This design was run with modified .lib files in place of the original ASAP7 PDK's. Gate delays, capacitances and power were changed (see the excerpt below), so these are not the results of the original ASAP7. The PDK's .lef, .gds and wire RC files are unchanged.

[src/rtl/cordic_pkg.sv]
// Shared CORDIC definitions: control-state encoding and direction bit encoding
// used by both the z accumulator stage and the x/y rotation stage.
package cordic_pkg;

  typedef enum logic [1:0] {
    IDLE   = 2'd0,
    ROTATE = 2'd1,
    DONE   = 2'd2
  } cordic_state_t;

  localparam int CORDIC_BIT_WIDTH = 8;

  // Direction bit as produced by the z stage: 1 when residual angle z >= 0.
  localparam logic DIR_POS = 1'b1;
  localparam logic DIR_NEG = 1'b0;

endpackage

[src/rtl/cordic_xy_iter.sv]
// One combinational CORDIC micro-rotation: x' = x - s*(y>>>i), y' = y + s*(x>>>i).
// Sums wrap modulo 2^BIT_WIDTH by construction of the fixed-width adders.
module cordic_xy_iter
  import cordic_pkg::*;
#(
  parameter int BIT_WIDTH = CORDIC_BIT_WIDTH,
  parameter int SHIFT_W   = 3
) (
  input  logic signed [BIT_WIDTH-1:0] x_i,
  input  logic signed [BIT_WIDTH-1:0] y_i,
  input  logic        [SHIFT_W-1:0]   shift_i,
  input  logic                        sigma_i,
  output logic signed [BIT_WIDTH-1:0] x_o,
  output logic signed [BIT_WIDTH-1:0] y_o
);

  logic signed [BIT_WIDTH-1:0] x_sh;
  logic signed [BIT_WIDTH-1:0] y_sh;

  // Arithmetic shifts keep the sign, so negative values floor toward -inf.
  assign x_sh = x_i >>> shift_i;
  assign y_sh = y_i >>> shift_i;

  always_comb begin
    x_o = x_i;
    y_o = y_i;
    if (sigma_i == DIR_POS) begin
      x_o = x_i - y_sh;
      y_o = y_i + x_sh;
    end else begin
      x_o = x_i + y_sh;
      y_o = y_i - x_sh;
    end
  end

endmodule

[src/rtl/cordic_xy_rot.sv]
// Iterative x/y rotation stage of the CORDIC engine. Applies NUM_ITER shift-add
// micro-rotations steered by dir_in, then presents the un-normalised vector with a done strobe.
module cordic_xy_rot
  import cordic_pkg::*;
#(
  parameter int BIT_WIDTH = CORDIC_BIT_WIDTH,
  parameter int NUM_ITER  = 6
) (
  input  logic                               clk,
  input  logic                               rst,
  input  logic                               start,
  input  logic [BIT_WIDTH-1:0]               x_in,
  input  logic [BIT_WIDTH-1:0]               y_in,
  input  logic                               dir_in,
  output logic [$clog2(NUM_ITER+1)-1:0]      iter_idx,
  output logic                               busy,
  output logic                               done,
  output logic [BIT_WIDTH-1:0]               x_out,
  output logic [BIT_WIDTH-1:0]               y_out,
  output logic [1:0]                         state_dbg
);

  localparam int ITER_W = $clog2(NUM_ITER + 1);
  localparam logic [ITER_W-1:0] LAST_ITER = ITER_W'(NUM_ITER - 1);

  cordic_state_t state_q, state_d;

  logic signed [BIT_WIDTH-1:0] x_q, y_q;
  logic signed [BIT_WIDTH-1:0] x_nxt, y_nxt;
  logic        [BIT_WIDTH-1:0] x_out_q, y_out_q;
  logic        [ITER_W-1:0]    iter_q;
  logic                        load;
  logic                        step;
  logic                        last_step;

  cordic_xy_iter #(
    .BIT_WIDTH (BIT_WIDTH),
    .SHIFT_W   (ITER_W)
  ) u_iter (
    .x_i     (x_q),
    .y_i     (y_q),
    .shift_i (iter_q),
    .sigma_i (dir_in),
    .x_o     (x_nxt),
    .y_o     (y_nxt)
  );

  // start is only honoured in IDLE/DONE; in ROTATE the operation runs to completion.
  always_comb begin
    state_d   = state_q;
    load      = 1'b0;
    step      = 1'b0;
    last_step = 1'b0;
    case (state_q)
      IDLE: begin
        if (start) begin
          state_d = ROTATE;
          load    = 1'b1;
        end
      end
      ROTATE: begin
        step = 1'b1;
        if (iter_q == LAST_ITER) begin
          state_d   = DONE;
          last_step = 1'b1;
        end
      end
      DONE: begin
        if (start) begin
          state_d = ROTATE;
          load    = 1'b1;
        end else begin
          state_d = IDLE;
        end
      end
      default: state_d = IDLE;
    endcase
  end

  always_ff @(posedge clk) begin
    if (rst) begin
      state_q <= IDLE;
      x_q     <= '0;
      y_q     <= '0;
      iter_q  <= '0;
      x_out_q <= '0;
      y_out_q <= '0;
    end else begin
      state_q <= state_d;
      if (load) begin
        x_q    <= x_in;
        y_q    <= y_in;
        iter_q <= '0;
      end else if (step) begin
        x_q    <= x_nxt;
        y_q    <= y_nxt;
        iter_q <= iter_q + ITER_W'(1);
      end
      // Result registers only move on DONE entry so the previous answer stays
      // visible while a back-to-back operation is rotating.
      if (last_step) begin
        x_out_q <= x_nxt;
        y_out_q <= y_nxt;
      end
    end
  end

  assign iter_idx  = iter_q;
  assign busy      = (state_q == ROTATE);
  assign done      = (state_q == DONE);
  assign x_out     = x_out_q;
  assign y_out     = y_out_q;
  assign state_dbg = state_q;

endmodule

[config.mk]
export PLATFORM = asap7
export DESIGN_NAME = cordic_xy_rot
export DESIGN_NICKNAME = d
export VERILOG_FILES = /design/src/rtl/cordic_pkg.sv /design/src/rtl/cordic_xy_iter.sv /design/src/rtl/cordic_xy_rot.sv
export SDC_FILE = /design/constraint.sdc
export NUM_CORES = 1
export LEC_CHECK = 0
export BUFFER_PORTS_ARGS = -buffer_cell BUFx2_ASAP7_75t_R
export CORE_MARGIN = 2
export CORE_UTILIZATION = 40
export CORNER = WC
export CTS_CLUSTER_DIAMETER = 40
export DETAILED_ROUTE_END_ITERATION = 10
export PLACE_DENSITY = 0.72
export SYNTH_ARGS = -nofsm -noshare
export SYNTH_HDL_FRONTEND = slang
export SYNTH_HIERARCHICAL = 1
export SYNTH_MINIMUM_KEEP_SIZE = 0
export SYNTH_SLANG_ARGS = --single-unit
export WC_NLDM_LIB_FILES = /design/modified/asap7sc7p5t_AO_RVT_SS_nldm_211120.lib /design/modified/asap7sc7p5t_INVBUF_RVT_SS_nldm_220122.lib /design/modified/asap7sc7p5t_OA_RVT_SS_nldm_211120.lib /design/modified/asap7sc7p5t_SIMPLE_RVT_SS_nldm_211120.lib /design/modified/asap7sc7p5t_SEQ_RVT_SS_nldm_220123.lib
[constraint.sdc]
# times in ps, capacitances in fF
create_clock -name clk -period 740 [get_ports clk]
set_clock_uncertainty 5 [all_clocks]
set_input_delay 37 -clock clk [delete_from_list [all_inputs] [get_ports clk]]
set_output_delay 37 -clock clk [all_outputs]
set_load 2 [all_outputs]
[asap7_excerpts/config.mk]
# From asap7/config.mk (excerpt)
# A value set with ?= is a default, which the design's own settings replace.
export DONT_USE_CELLS          = *x1p*_ASAP7* *xp*_ASAP7*
export DONT_USE_CELLS          += SDF* ICG*
export IO_PLACER_H             ?= M4
export IO_PLACER_V             ?= M5
export MIN_ROUTING_LAYER       ?= M2
export MIN_CLK_ROUTING_LAYER   ?= M4
export MAX_ROUTING_LAYER       ?= M7
[asap7_excerpts/tech.lef]
# From asap7/lef/asap7_tech_1x_201209.lef (excerpt)
LAYER M1
  TYPE ROUTING ;
  DIRECTION VERTICAL ;
  PITCH 0.036 ;
  WIDTH 0.018 ;
END M1
LAYER M2
  TYPE ROUTING ;
  DIRECTION HORIZONTAL ;
  WIDTH 0.018 ;
  PITCH 0.045 0.036 ;
END M2
LAYER M3
  TYPE ROUTING ;
  DIRECTION VERTICAL ;
  PITCH 0.036 ;
  WIDTH 0.018 ;
END M3
LAYER M4
  TYPE ROUTING ;
  DIRECTION HORIZONTAL ;
  PITCH 0.048 ;
  WIDTH 0.024 ;
END M4
LAYER M5
  TYPE ROUTING ;
  DIRECTION VERTICAL ;
  PITCH 0.048 ;
  WIDTH 0.024 ;
END M5
LAYER M6
  TYPE ROUTING ;
  DIRECTION HORIZONTAL ;
  PITCH 0.064 ;
  WIDTH 0.032 ;
END M6
LAYER M7
  TYPE ROUTING ;
  DIRECTION VERTICAL ;
  PITCH 0.064 ;
  WIDTH 0.032 ;
  TYPE ROUTING ;
  DIRECTION VERTICAL ;
END M7
# From asap7/lef/asap7sc7p5t_28_R_1x_220121a.lef (excerpt)
SITE asap7sc7p5t
  CLASS CORE ;
  SIZE 0.054 BY 0.270 ;
END asap7sc7p5t
[asap7_excerpts/setRC.tcl]
# From asap7/setRC.tcl (excerpt)
# Resistance in kohm and capacitance in fF, per um of wire. Final timing uses extracted values instead.
set_layer_rc -layer M2 -resistance 4.62311E-02 -capacitance 1.84542E-01
set_layer_rc -layer M3 -resistance 3.63251E-02 -capacitance 1.53955E-01
set_layer_rc -layer M4 -resistance 2.03083E-02 -capacitance 1.89434E-01
set_layer_rc -layer M5 -resistance 1.93005E-02 -capacitance 1.71593E-01
set_layer_rc -layer M6 -resistance 1.18619E-02 -capacitance 1.76146E-01
set_layer_rc -layer M7 -resistance 1.25311E-02 -capacitance 1.47030E-01
set_wire_rc -signal -resistance 3.23151E-02 -capacitance 1.73323E-01
set_wire_rc -clock -resistance 5.13971E-02 -capacitance 1.44549E-01
[asap7_excerpts/modified/cells.lib]
/* modified .lib (not the original values) */
/* Excerpt of the modified library that the flow read. Cells: for some kinds of gate, the type with
   the most instances after synthesis of run 1. It also covers part of the worst setup path after
   synthesis of run 1. Delay tables are given for some arcs of that path, cut to the rows and
   columns near its slews and loads. Of an arc's conditions, only those that set its delay on the
   path are kept. Further tables are examples, with their first few index points only. Units and
   nominal conditions, the same in each file, are given once. Other cells, attributes and tables are
   omitted. */
/* /design/modified/asap7sc7p5t_AO_RVT_SS_nldm_211120.lib (modified) */
library (asap7sc7p5t_AO_RVT_SS_nldm_211120) {
  delay_model : table_lookup;
  capacitive_load_unit (1,ff);
  leakage_power_unit : "1pW";
  time_unit : "1ps";
  voltage_unit : "1V";
  nom_voltage : 0.63;
  lu_table_template (delay_template_7x7_x1) {
    variable_1 : input_net_transition;
    variable_2 : total_output_net_capacitance;
  }
  cell (AO21x1_ASAP7_75t_R) {
    area : 0.08748;
    leakage_power () {
      value : 3845.32;
    }
    pin (Y) {
      direction : output;
      function : "(A1 * A2) + (B)";
      timing () {
        related_pin : "A1";
        timing_sense : positive_unate;
        timing_type : combinational;
        cell_fall (delay_template_7x7_x1) {
          index_1 ("5, 10");
          index_2 ("0.72, 1.44");
          values ( \
            "17.4973, 20.2204", \
            "18.3184, 21.0741" \
          );
        }
      }
    }
    pin (A1) {
      direction : input;
      capacitance : 0.499071;
      rise_capacitance : 0.499071;
      fall_capacitance : 0.491848;
    }
    pin (A2) {
      direction : input;
      capacitance : 0.512404;
      rise_capacitance : 0.512174;
      fall_capacitance : 0.512404;
    }
    pin (B) {
      direction : input;
      capacitance : 0.513267;
      rise_capacitance : 0.509581;
      fall_capacitance : 0.513267;
    }
  }
}
/* /design/modified/asap7sc7p5t_INVBUF_RVT_SS_nldm_220122.lib (modified) */
library (asap7sc7p5t_INVBUF_RVT_SS_nldm_211120) {
  lu_table_template (delay_template_7x7_x1) {
    variable_1 : input_net_transition;
    variable_2 : total_output_net_capacitance;
  }
  cell (BUFx2_ASAP7_75t_R) {
    area : 0.0729;
    leakage_power () {
      value : 3130.59;
    }
    pin (Y) {
      direction : output;
      function : "A";
    }
    pin (A) {
      direction : input;
      capacitance : 0.521695;
      rise_capacitance : 0.521695;
      fall_capacitance : 0.521566;
    }
  }
  cell (BUFx6f_ASAP7_75t_R) {
    area : 0.1458;
    pin (Y) {
      direction : output;
      function : "A";
      timing () {
        related_pin : "A";
        timing_sense : positive_unate;
        timing_type : combinational;
        cell_fall (delay_template_7x7_x1) {
          index_1 ("10, 20, 40");
          index_2 ("5.76, 11.52, 23.04");
          values ( \
            "16.613, 19.8515, 25.6543", \
            "18.6716, 21.9461, 27.7433", \
            "22.6758, 25.9331, 31.7096" \
          );
        }
      }
    }
    pin (A) {
      direction : input;
      capacitance : 1.15282;
      rise_capacitance : 1.15282;
      fall_capacitance : 1.15156;
    }
  }
  cell (INVx1_ASAP7_75t_R) {
    area : 0.04374;
    leakage_power () {
      value : 954.663;
    }
    pin (Y) {
      direction : output;
      function : "!A";
      timing () {
        related_pin : "A";
        timing_sense : negative_unate;
        timing_type : combinational;
        cell_fall (delay_template_7x7_x1) {
          index_1 ("40, 80, 160, 320");
          index_2 ("0.72, 1.44, 2.88, 5.76, 11.52");
          values ( \
            "11.4963, 15.0614, 20.4315, 29.3584, 47.1221", \
            "15.5037, 20.6431, 28.1778, 39.2602, 57.1896", \
            "20.98, 28.0767, 38.4591, 54.1902, 76.6688", \
            "28.0815, 38.0799, 52.6677, 74.6438, 106.467" \
          );
        }
      }
    }
    pin (A) {
      direction : input;
      capacitance : 0.706095;
      rise_capacitance : 0.706095;
      fall_capacitance : 0.705297;
    }
  }
}
/* /design/modified/asap7sc7p5t_OA_RVT_SS_nldm_211120.lib (modified) */
library (asap7sc7p5t_OA_RVT_SS_nldm_211120) {
  lu_table_template (delay_template_7x7_x1) {
    variable_1 : input_net_transition;
    variable_2 : total_output_net_capacitance;
  }
  power_lut_template (power_template_7x7_x1) {
    variable_1 : input_transition_time;
    variable_2 : total_output_net_capacitance;
  }
  cell (OA211x2_ASAP7_75t_R) {
    area : 0.11664;
    leakage_power () {
      value : 6060.74;
    }
    pin (Y) {
      direction : output;
      function : "(A1 * B * C) + (A2 * B * C)";
      timing () {
        related_pin : "B";
        timing_sense : positive_unate;
        timing_type : combinational;
        when : "(A1 * A2 * C)";
        cell_fall (delay_template_7x7_x1) {
          index_1 ("5, 10");
          index_2 ("1.44, 2.88");
          values ( \
            "53.2022, 59.4722", \
            "54.9126, 61.2001" \
          );
        }
      }
      internal_power () {
        related_pin : "C";
        when : "(!A1 * A2 * B)";
        rise_power (power_template_7x7_x1) {
          index_1 ("5, 10, 20");
          index_2 ("1.44, 2.88, 5.76");
          values ( \
            "0.171603, 0.1761, 0.182494", \
            "0.170796, 0.175306, 0.181759", \
            "0.169375, 0.174243, 0.180606" \
          );
        }
      }
    }
    pin (A1) {
      direction : input;
      capacitance : 0.592799;
      rise_capacitance : 0.589571;
      fall_capacitance : 0.592799;
    }
    pin (A2) {
      direction : input;
      capacitance : 0.630638;
      rise_capacitance : 0.630638;
      fall_capacitance : 0.630048;
    }
    pin (B) {
      direction : input;
      capacitance : 0.478074;
      rise_capacitance : 0.478074;
      fall_capacitance : 0.471515;
    }
    pin (C) {
      direction : input;
      capacitance : 0.491454;
      rise_capacitance : 0.491454;
      fall_capacitance : 0.482432;
    }
  }
}
/* /design/modified/asap7sc7p5t_SIMPLE_RVT_SS_nldm_211120.lib (modified) */
library (asap7sc7p5t_SIMPLE_RVT_SS_nldm_211120) {
  lu_table_template (delay_template_7x7_x1) {
    variable_1 : input_net_transition;
    variable_2 : total_output_net_capacitance;
  }
  power_lut_template (power_template_7x7_x1) {
    variable_1 : input_transition_time;
    variable_2 : total_output_net_capacitance;
  }
  cell (AND3x1_ASAP7_75t_R) {
    area : 0.08748;
    leakage_power () {
      value : 2141.08;
    }
    pin (Y) {
      direction : output;
      function : "(A * B * C)";
      timing () {
        related_pin : "B";
        timing_sense : positive_unate;
        timing_type : combinational;
        cell_fall (delay_template_7x7_x1) {
          index_1 ("20, 40");
          index_2 ("0.72, 1.44");
          values ( \
            "14.9486, 17.1987", \
            "18.4356, 20.7468" \
          );
        }
      }
    }
    pin (A) {
      direction : input;
      capacitance : 0.548668;
      rise_capacitance : 0.547046;
      fall_capacitance : 0.548668;
    }
    pin (B) {
      direction : input;
      capacitance : 0.511133;
      rise_capacitance : 0.511133;
      fall_capacitance : 0.501984;
    }
    pin (C) {
      direction : input;
      capacitance : 0.510343;
      rise_capacitance : 0.510343;
      fall_capacitance : 0.499426;
    }
  }
  cell (FAx1_ASAP7_75t_R) {
    area : 0.20412;
    pin (CON) {
      direction : output;
      function : "(!A * !B) + (!A * !CI) + (!B * !CI)";
      timing () {
        related_pin : "B";
        timing_sense : negative_unate;
        timing_type : combinational;
        when : "(!A * CI)";
        cell_rise (delay_template_7x7_x1) {
          index_1 ("10, 20");
          index_2 ("1.44, 2.88");
          values ( \
            "40.0033, 57.6569", \
            "42.6004, 60.5934" \
          );
        }
      }
    }
    pin (SN) {
      direction : output;
      function : "(A * B * !CI) + (A * !B * CI) + (!A * B * CI) + (!A * !B * !CI)";
    }
    pin (A) {
      direction : input;
      capacitance : 1.58053;
      rise_capacitance : 1.58053;
      fall_capacitance : 1.57743;
    }
    pin (B) {
      direction : input;
      capacitance : 1.72938;
      rise_capacitance : 1.72843;
      fall_capacitance : 1.72938;
    }
    pin (CI) {
      direction : input;
      capacitance : 1.31233;
      rise_capacitance : 1.30801;
      fall_capacitance : 1.31233;
    }
  }
  cell (MAJx2_ASAP7_75t_R) {
    area : 0.13122;
    leakage_power () {
      value : 3874.54;
    }
    pin (Y) {
      direction : output;
      function : "(A * B) + (A * C) + (B * C)";
    }
    pin (A) {
      direction : input;
      capacitance : 0.522527;
      rise_capacitance : 0.522258;
      fall_capacitance : 0.522527;
    }
    pin (B) {
      direction : input;
      capacitance : 0.983456;
      rise_capacitance : 0.97556;
      fall_capacitance : 0.983456;
    }
    pin (C) {
      direction : input;
      capacitance : 0.829664;
      rise_capacitance : 0.829664;
      fall_capacitance : 0.828059;
    }
  }
  cell (NAND2x1_ASAP7_75t_R) {
    area : 0.08748;
    leakage_power () {
      value : 1988.8;
    }
    pin (Y) {
      direction : output;
      function : "(!A) + (!B)";
    }
    pin (A) {
      direction : input;
      capacitance : 1.12838;
      rise_capacitance : 1.12838;
      fall_capacitance : 1.08875;
    }
    pin (B) {
      direction : input;
      capacitance : 1.12782;
      rise_capacitance : 1.12771;
      fall_capacitance : 1.12782;
    }
  }
  cell (NAND3x1_ASAP7_75t_R) {
    area : 0.16038;
    pin (Y) {
      direction : output;
      function : "(!A) + (!B) + (!C)";
      timing () {
        related_pin : "A";
        timing_sense : negative_unate;
        timing_type : combinational;
        cell_rise (delay_template_7x7_x1) {
          index_1 ("10, 20");
          index_2 ("0.72, 1.44, 2.88");
          values ( \
            "11.5814, 15.2611, 22.4076", \
            "14.1218, 17.725, 24.8161" \
          );
        }
      }
    }
    pin (A) {
      direction : input;
      capacitance : 1.47047;
      rise_capacitance : 1.46912;
      fall_capacitance : 1.47047;
    }
    pin (B) {
      direction : input;
      capacitance : 1.42875;
      rise_capacitance : 1.42875;
      fall_capacitance : 1.37526;
    }
    pin (C) {
      direction : input;
      capacitance : 1.36552;
      rise_capacitance : 1.36552;
      fall_capacitance : 1.30154;
    }
  }
  cell (NOR2x1_ASAP7_75t_R) {
    area : 0.08748;
    leakage_power () {
      value : 2177.57;
    }
    pin (Y) {
      direction : output;
      function : "(!A * !B)";
      timing () {
        related_pin : "A";
        timing_sense : negative_unate;
        timing_type : combinational;
        cell_rise (delay_template_7x7_x1) {
          index_1 ("5, 10, 20");
          index_2 ("0.72, 1.44, 2.88");
          values ( \
            "9.76129, 13.0164, 19.4554", \
            "10.9038, 14.183, 20.6485", \
            "12.8815, 16.1853, 22.6901" \
          );
        }
      }
    }
    pin (A) {
      direction : input;
      capacitance : 0.893195;
      rise_capacitance : 0.867437;
      fall_capacitance : 0.893195;
    }
    pin (B) {
      direction : input;
      capacitance : 0.907871;
      rise_capacitance : 0.907871;
      fall_capacitance : 0.906234;
    }
  }
  cell (OR3x1_ASAP7_75t_R) {
    area : 0.08748;
    leakage_power () {
      value : 2199.18;
    }
    pin (Y) {
      direction : output;
      function : "(A) + (B) + (C)";
      timing () {
        related_pin : "A";
        timing_sense : positive_unate;
        timing_type : combinational;
        cell_fall (delay_template_7x7_x1) {
          index_1 ("5, 10, 20");
          index_2 ("0.72, 1.44, 2.88");
          values ( \
            "22.9586, 26.0973, 31.2476", \
            "23.3773, 26.5273, 31.6765", \
            "24.6392, 27.7885, 32.93" \
          );
        }
      }
    }
    pin (A) {
      direction : input;
      capacitance : 0.587622;
      rise_capacitance : 0.587622;
      fall_capacitance : 0.58683;
    }
    pin (B) {
      direction : input;
      capacitance : 0.546666;
      rise_capacitance : 0.539611;
      fall_capacitance : 0.546666;
    }
    pin (C) {
      direction : input;
      capacitance : 0.547224;
      rise_capacitance : 0.537664;
      fall_capacitance : 0.547224;
    }
  }
  cell (XNOR2x2_ASAP7_75t_R) {
    area : 0.16038;
    leakage_power () {
      value : 7183.11;
    }
    pin (Y) {
      direction : output;
      function : "(A * B) + (!A * !B)";
      timing () {
        related_pin : "B";
        timing_sense : negative_unate;
        timing_type : combinational;
        when : "!A";
        cell_fall (delay_template_7x7_x1) {
          index_1 ("5, 10, 20, 40");
          index_2 ("1.44, 2.88");
          values ( \
            "43.0986, 47.8086", \
            "44.4627, 49.1746", \
            "46.9993, 51.7016", \
            "51.5469, 56.257" \
          );
        }
      }
      internal_power () {
        related_pin : "B";
        when : "!A";
        rise_power (power_template_7x7_x1) {
          index_1 ("5, 10");
          index_2 ("1.44, 2.88");
          values ( \
            "0.337792, 0.342612", \
            "0.334701, 0.339419" \
          );
        }
      }
    }
    pin (A) {
      direction : input;
      capacitance : 0.811972;
      rise_capacitance : 0.811239;
      fall_capacitance : 0.811972;
    }
    pin (B) {
      direction : input;
      capacitance : 0.772912;
      rise_capacitance : 0.772912;
      fall_capacitance : 0.696283;
    }
  }
}
/* /design/modified/asap7sc7p5t_SEQ_RVT_SS_nldm_220123.lib (modified) */
library (asap7sc7p5t_SEQ_RVT_SS_nldm_220123) {
  lu_table_template (delay_template_7x7) {
    variable_1 : input_net_transition;
    variable_2 : total_output_net_capacitance;
  }
  power_lut_template (passive_power_template_7x1) {
    variable_1 : input_transition_time;
  }
  cell (DFFHQNx1_ASAP7_75t_R) {
    area : 0.2916;
    leakage_power () {
      value : 4627.91;
    }
    pin (QN) {
      direction : output;
      function : "IQN";
      timing () {
        related_pin : "CLK";
        timing_sense : non_unate;
        timing_type : rising_edge;
        cell_rise (delay_template_7x7) {
          index_1 ("5, 10");
          index_2 ("1.44, 2.88, 5.76, 11.52");
          values ( \
            "61.2278, 71.2374, 88.1264, 118.526", \
            "62.6692, 72.6836, 89.5696, 119.971" \
          );
        }
      }
    }
    pin (CLK) {
      direction : input;
      capacitance : 0.594029;
      rise_capacitance : 0.593934;
      fall_capacitance : 0.594029;
      internal_power () {
        when : "(!D * !QN)";
        fall_power (passive_power_template_7x1) {
          index_1 ("5, 10, 20");
          values ( \
            "0.685979, 0.682782, 0.676555" \
          );
        }
      }
    }
    pin (D) {
      direction : input;
      capacitance : 0.697886;
      rise_capacitance : 0.697886;
      fall_capacitance : 0.689814;
    }
    ff (IQN,IQNN) {
      clocked_on : "CLK";
      next_state : "!D";
    }
  }
}
(results with the modified .lib)
# The excerpt's cells in the synthesized netlist of run 1
[synth_cells_by_type]
columns = ["cell", "n", "total_area_um2"]
rows = [
  ["INVx1", 53, 2.318],
  ["DFFHQNx1", 37, 10.789],
  ["OA211x2", 37, 4.316],
  ["AO21x1", 36, 3.149],
  ["NAND2x1", 31, 2.712],
  ["XNOR2x2", 26, 4.170],
  ["AND3x1", 24, 2.100],
  ["BUFx2", 21, 1.531],
  ["OR3x1", 15, 1.312],
  ["NOR2x1", 9, 0.787],
  ["MAJx2", 8, 1.050],
  ["BUFx6f", 6, 0.875],
  ["FAx1", 4, 0.816],
  ["NAND3x1", 4, 0.642],
  ["other types (31)", 140, 17.948],
  ["total", 451, 54.515],
]

# Slew, load and delay along the worst setup path after synthesis of run 1
# Ideal clock, no wire load.
[synth_launch]
path_kind = "flip-flop to flip-flop"
launch_clock_arrival_ps = 0.0
[synth_arcs]
columns = ["cell", "pins", "edge_in_out", "in_slew_ps", "load_fF", "cell_delay_ps", "t_out_ps"]
rows = [
  ["DFFHQNx1", "CLK to QN", "rise to rise", 0.0, 4.39, 78.7, 78.7],
  ["INVx1", "A to Y", "rise to fall", 63.2, 3.65, 27.7, 106.3],
  ["BUFx6f", "A to Y", "fall to fall", 31.5, 8.13, 22.3, 128.6],
  ["BUFx3", "A to Y", "fall to fall", 12.3, 6.36, 21.7, 150.3],
  ["BUFx2", "A to Y", "fall to fall", 16.4, 6.13, 26.2, 176.5],
  ["OA211x2", "C to Y", "fall to fall", 21.6, 1.03, 59.7, 236.1],
  ["AOI21x1", "B to Y", "fall to rise", 22.6, 1.80, 16.1, 252.3],
  ["AND2x2", "B to Y", "rise to rise", 22.4, 0.51, 16.8, 269.0],
  ["AO21x1", "B to Y", "rise to rise", 6.9, 1.81, 16.4, 285.4],
  ["OR2x2", "B to Y", "rise to rise", 19.1, 0.77, 16.0, 301.4],
  ["XNOR2x2", "B to Y", "rise to fall", 7.5, 1.73, 44.7, 346.1],
  ["FAx1", "B to CON", "fall to rise", 17.1, 1.68, 44.9, 391.0],
  ["INVx1", "A to Y", "rise to fall", 75.4, 1.31, 19.1, 410.1],
  ["FAx1", "CI to CON", "fall to rise", 20.1, 2.02, 46.6, 456.7],
  ["INVx1", "A to Y", "rise to fall", 84.1, 1.89, 23.4, 480.1],
  ["AND3x1", "B to Y", "fall to fall", 24.9, 0.56, 15.3, 495.4],
  ["OR4x1", "D to Y", "fall to fall", 6.6, 1.61, 36.9, 532.3],
  ["AO222x2", "C2 to Y", "fall to fall", 18.1, 1.47, 38.5, 570.8],
  ["NAND3x1", "A to Y", "fall to rise", 15.1, 0.83, 13.4, 584.2],
  ["MAJx2", "C to Y", "rise to rise", 22.4, 0.77, 33.5, 617.8],
  ["XNOR2x2", "B to Y", "rise to fall", 15.1, 1.18, 44.9, 662.7],
  ["OR3x1", "A to Y", "fall to fall", 14.8, 0.49, 23.0, 685.7],
  ["AO21x1", "A1 to Y", "fall to fall", 9.5, 0.47, 17.3, 703.0],
  ["OA211x2", "B to Y", "fall to fall", 7.6, 0.69, 50.8, 753.8],
]
[synth_path_end]
arrival_time_ps = 753.8
required_time_ps = 726.3
setup_slack_ps = -27.5

(results with the modified .lib)
==> results of run 1 <==
[power by group]
part / switching [uW] / internal, uW / leakage (uW) / total [uW]
Clock: 20.6 / 11.1 / 0.0189 / 31.8
Combinational: 60.3 / 72.0 / 1.20 / 134
Sequential: 1.64 / 77.7 / 0.145 / 79.5
[stage by stage]
| step | worst slack, ps | total power (uW) | std cells |
|---|---|---|---|
| 3_3_place_gp | 27.68 | 213.7 | 555 |
| 5_1_grt | 8.020 | 252.7 | 565 |
| 6_report | 26.64 | 244.8 | 565 |
| 2_1_floorplan | -3.451 | 204.7 | 451 |
| 3_5_place_dp | 16.60 | 214.8 | 555 |
| 4_1_cts | 11.68 | 244.9 | 564 |
[sequential cells by signal, summed over array words and instances, names as in the netlist]
register / count
x_out: 8
y_q: 8
y_out: 8
iter_idx: 3
state_dbg: 2
x_q: 8
[logic make-up (layout without fill, tap and decap cells)]
logic type	count (synthesis)	in the layout	synth area share
DFF	37	37	0.1979
xor gates and xnor gates	36	36	0.1062
and+or+nand+nor	124	124	0.2110
AOI/OAI and AO/OA	145	145	0.3244
adders and majority gates	12	12	0.03423
buffers and inverters	97	127	0.1262
[per-layer routing]
layer	vias to the layer above	share of wire
M5	0	0.030
M3	236	0.49
M6	0	0
M4	27	0.082
M2	2217	0.40
M7	-	0
M1	1604	-
[worst register-to-register path, stage delays in order (launching register included)]
cell and delay (ps):
DFFHQNx1 71, INVx2 26, BUFx3 42, NAND2x1 18
OA211x2 59, OA21x2 45, OR3x1 27, XOR2x2 37
FAx1 74, OA31x2 78, OA31x2 46, MAJx2 35
MAJx2 34, XNOR2x1 17, OR3x1 25, AO21x1 18
OA211x2 52
[cells in the mapped netlist, types with 9 or more instances]
master / number
AND2x2: 22
AND3x1: 24
AO21x1: 36
AO221x1: 10
BUFx2: 21
DFFHQNx1: 37
INVx1: 53
NAND2x1: 31
NOR2x1: 9
OA211x2: 37
OA21x2: 25
OR2x2: 9
OR3x1: 15
XNOR2x2: 26
XOR2x2: 9
[area by class of cell]
cell class | instances | area share
clock buffer | 5 | 0.008787
tap | 84 | 0.04218
multi-input combinational | 317 | 0.6344
clock inverter | 3 | 0.004268
timing repair buffer | 59 | 0.07482
inverter | 60 | 0.04971
sequential | 37 | 0.1858
[timing repair]
item / CTS / global route
hold endpoints to repair: 3 / 0
setup endpoints to repair: 0 / 1
hold buffers: 1 / 0
setup buffers: 0 / 1
[final timing paths]
path,startpoint,to,slack (ps),depth (start not counted)
max,iter_idx[1],x_q[6],27,16
min,rst,state_dbg[0],6,3
max reg2reg,iter_idx[1],x_q[6],27,16
min reg2reg,iter_idx[1],iter_idx[1],88,3
==> impl_metrics.yaml, run 1 <==
setup_path:
  crit_slowest_cell: "OA31x2"
  worstPathRequired_ps: 777
  crit_path_end_kind: "flip-flop"
  crit_type: "reg -> reg"
  cp_top_family: "compound AO/OA/AOI/OAI gates"
  crit_chain: "INVx2, BUFx3, NAND2x1, OA211x2, OA21x2, OR3x1, XOR2x2, FAx1, OA31x2, OA31x2, MAJx2, MAJx2, XNOR2x1, OR3x1, AO21x1, OA211x2"
  start_kind: "flip-flop"
  crit_fanout: 22
  slowest_delay_ps: 77
  arrival_ps: 750
  critPathBufInv: 2
min_path:
  hold_class: "in -> reg"
cells_and_area:
  nFillCells: 670
  diodes: 0
  fin_util: 0.4411
  stdcell_area_um2: 58.07
  mostFrequentLayoutCells: "BUFx2, INVx1, OA211x2, DFFHQNx1, AO21x1"
  layout_commonest_cell: "BUFx2"
  drive_gt1_frac: 0.4740
  seqCellArea_um2: 10.79
  multi_input_comb_area_um2: 36.84
  syn_to_final_growth_pct: 6.525
  nets: 504
floorplanning:
  placementRows: 42
  coreArea_um2: 131.7
  die_h_um: 15.67
  initial_utilization: 0.4141
  dieArea_um2: 245.7
  die_w_um: 15.67
  io_pins: 43
cts:
  numCtsBuffers: 5
  h-tree-depth: 2
  clk_latency_ps: 47
  cts-root-buf: "BUFx4"
  cts_buffer_depth: 2
  tritoncts: "done"
  cts-resized-gates: 0
  path_clk_slew_ps: 25
  cts.sink_count: 37
logic_synthesis:
  syn_area_um2: 54.52
  synth_top_area_frac: 0.1979
  syn-num-nets: 475
  seq_area_frac_synth: 0.1979
  syn_avg_cell_area_um2: 0.1209
  synth.largest_area_cell: "DFFHQNx1"
  synthCells: 451
  yosysWarnings: 33
  synth_ff_type: "DFFHQNx1"
  yosysUniqueCellTypes: 45
  ys_top_cells_by_area: "DFFHQNx1, OA211x2, XNOR2x2, AO21x1, NAND2x1"
  async_reset_ff_frac: 0
  ys_seq_elements: 37
global_routing:
  grt-busiest-layer: "M2"
  overflow: 0
  grt_usage: 0.05545
  use_m4: 0.007356
  grt_max_degree: 34
  grtUsagem2: 0.1292
  grt_use_m3: 0.1143
  grt_pass1_vias: 3601
  grt_pass1_wl_mm: 1.827
pwr:
  power_density_nw_per_um2: 4216
  vdd_ir_drop_max_uv: 1476
  power_leakage_uw: 1.360
sta:
  fmax_ghz: 1.402
  setup_viol: 0
  tightest_slew_ps: 189.7
  slew_headroom: 0.4071
  period_minus_slack_ps: 713.4
  slew_viol_final: 0
  hold_viol_final: 0
  setup_tns_ps: 0
  period_share: 0.9640
  whs_ps: 6.310
  rsz0062_at_grt: "false"
outcome:
  outcome: "complete, no violations"
placement:
  place_area_um2: 57.15
  hpwl_um: 907.3
  io_buffers: 42
  routabilityCongestion: 0.5657
detailed_routing:
  m4WireLength_um: 93
  drc: 0
  viasPerCell: 7.228
  vias: 4084
  wl_m3_um: 556
  firstDrtPassIters: 4
  routedWlPerCell_um: 2.018
  drt-total-wl_mm: 1.140
  drtIter0Drc: 84
  final_antenna_net_count: 0
  wl_m2_um: 456
run:
  drv_cap: 0
(Power assumes the default switching activity.)
==> run 2, diff against run 1 <==
Settings changed: SYNTH_HIERARCHICAL 1 to not set, SYNTH_MINIMUM_KEEP_SIZE 0 to not set.
(results with the modified .lib)
==> impl_metrics.yaml, run 2 <==
global_routing:
  grt_max_degree: 33
  grt_pass1_wl_mm: 1.774
  use_m4: 0.01390
  grt-busiest-layer: "M2"
  overflow: 0
  grt_usage: 0.05914
  grtUsagem2: 0.1458
  grt_use_m3: 0.1115
  grt_pass1_vias: 3347
logic_synthesis:
  synth.largest_area_cell: "DFFHQNx1"
  synth_commonest_cells: "INVx1, DFFHQNx1, AND2x2, NAND2x1, AO21x1"
  ys_seq_elements: 37
  synth_compound_area_frac: 0.2838
  synth-simple-area-share: 0.2402
  async_reset_ff_frac: 0
  ys_top_cells_by_area: "DFFHQNx1, XNOR2x2, AND2x2, NAND2x1, OA211x2"
  seq_area_frac_synth: 0.2181
  yosysUniqueCellTypes: 42
  synth_ff_type: "DFFHQNx1"
  synthCells: 408
  synthAdderAreaFrac: 0.04038
  yosysWarnings: 1
  synth-xor-area-share: 0.1173
  yosysMostFrequentCell: "INVx1"
  syn_avg_cell_area_um2: 0.1213
  syn_area_um2: 49.47
  syn-num-nets: 432
  synth_top_area_frac: 0.2181
  synth_comb_area_leader: "compound AO/OA/AOI/OAI gates"
cells_and_area:
  diodes: 0
  drive_gt1_frac: 0.4550
  mostFrequentLayoutCells: "BUFx2, INVx1, DFFHQNx1"
  nets: 467
  syn_to_final_growth_pct: 8.783
  layout_commonest_cell: "BUFx2"
  final_cell_count_no_fill: 524
cts:
  tritoncts: "done"
  h-tree-depth: 2
  cts_setup_buffers: 0
  cts-resized-gates: 0
  numCtsBuffers: 5
  cts.sink_count: 37
  cts_buffer_depth: 2
  clk_latency_ps: 48
  ctsHoldBuffers: 0
  path_clk_slew_ps: 25
  cts-root-buf: "BUFx4"
detailed_routing:
  drt-total-wl_mm: 1.149
  drc: 0
  routedWlPerCell_um: 2.193
  viasPerCell: 7.281
  firstDrtPassIters: 4
  vias: 3815
  final_antenna_net_count: 0
  drtIter0Drc: 95
setup_path:
  crit_top_cell: "MAJx2"
  arrival_ps: 727
  start_kind: "flip-flop"
  worstPathRequired_ps: 764
  crit_slowest_cell: "DFFHQNx1"
  crit_chain: "BUFx3, AND2x2, AO21x1, OAI21x1, AND2x2, XNOR2x2, FAx1, INVx1, FAx1, INVx1, OA211x2, OA33x2, MAJx2, MAJx2, MAJx2, XNOR2x1, OAI22x1"
  reg2reg_depth: 17
  crit_fanout: 20
  slowest_delay_ps: 77
  r2r_start: "iter_idx[0]"
  crit_type: "reg -> reg"
  cp_top_family: "adder cells"
  reg2reg_to: "y_q[7]"
  crit_path_end_kind: "flip-flop"
  worst-r2r-setup-slack_ps: 37
  critPathBufInv: 3
run:
  drv_cap: 0
pwr:
  vdd_ir_drop_max_uv: 3433
  power_leakage_uw: 1.240
  power_density_nw_per_um2: 5010
min_path:
  worstHoldStart: "rst"
  hold_end: "y_out[7]"
  min_path_cells: 2
  hold_class: "in -> reg"
floorplanning:
  coreArea_um2: 119.0
  io_pins: 43
  die_h_um: 15.12
  dieArea_um2: 228.6
  placementRows: 40
  initial_utilization: 0.4158
  die_w_um: 15.12
placement:
  routabilityCongestion: 0.5972
  io_buffers: 42
  hpwl_um: 898
  dpl.cell_count: 516
sta:
  hold_viol_final: 0
  period_minus_slack_ps: 702.7
  setup_viol: 0
  period_share: 0.9496
  rsz0062_at_grt: "false"
  setup_tns_ps: 0
  slew_viol_final: 0
  slew_headroom: 0.2711
  tightest_slew_ps: 233.2
  fmax_ghz: 1.423
outcome:
  outcome: "complete, no violations"
run 2: changes by cell type in the layout (fill, tap and decap cells not counted), moves of 4 or more:
| cell | before | now |
|---|---|---|
| AO21x1 | 36 | 27 |
| OA211x2 | 37 | 21 |
| NOR2x1 | 9 | 17 |
| INVx2 | 5 | 1 |
| AND2x2 | 22 | 33 |
| AO211x2 | 5 | 0 |
| OA21x2 | 25 | 21 |
| INVx1 | 52 | 43 |
| AOI22x1 | 2 | 7 |
| AND3x1 | 24 | 15 |
| AO32x1 | 1 | 7 |
run 2: per-layer routing:
layer,routed length [um],share of wire
M7,0,0
M6,0,0
M5,30,0.026
M4,116,0.10
M3,524,0.46
M2,478,0.42
run 2: through the flow:
stage | cell area, um2 | total power [uW] | hold WS [ps] | worst slack, ps | utilization
CTS | 53.81 | 269.1 | 0.6281 | 42.93 | 0.4523
finish | 53.81 | 269.6 | 1.744 | 37.28 | 0.4523
floorplan | 49.47 | 224.5 | 38.40 | 0.2396 | -
detailed placement | 53.04 | 238.1 | 54.04 | 47.03 | 0.4458
global route | 53.81 | 277.5 | 1.642 | 21.74 | 0.4523
global placement | 53.04 | 237.0 | 53.55 | 52.61 | 0.4458
run 2: worst max path at each step:
stage                      startpoint     end  slack [ps]  cells after the start
final                     iter_idx[0]  y_q[7]          37                     17
after global routing      iter_idx[0]  y_q[7]          22                     17
after CTS                 iter_idx[0]  y_q[7]          43                     17
after detailed placement  iter_idx[0]  y_q[7]          47                     17
after global placement    iter_idx[0]  y_q[7]          53                     17
after floorplan           iter_idx[0]  y_q[7]         0.2                     19
run 2: cells by family after synthesis:
group	count (synthesis)
and+or+nand+nor	129
buffers and inverters	74
adders and majority gates	13
DFF	37
xor gates and xnor gates	36
AOI/OAI and AO/OA	119
run 2: power breakdown:
part           switching (uW)  internal, uW  leakage, uW
clock                    20.0          12.8       0.0201
sequential               6.79          81.1        0.144
combinational            67.5          80.1         1.08
run 2: cell type report:
type,instances,area [um2]
fillers,596,65.16
multi-input cells,297,33.72
flip-flops and latches,37,10.79
repair buffers,57,4.170
well taps,80,2.333
inverters,45,2.027
clock buffers,6,0.6269
clock inverters,2,0.1458
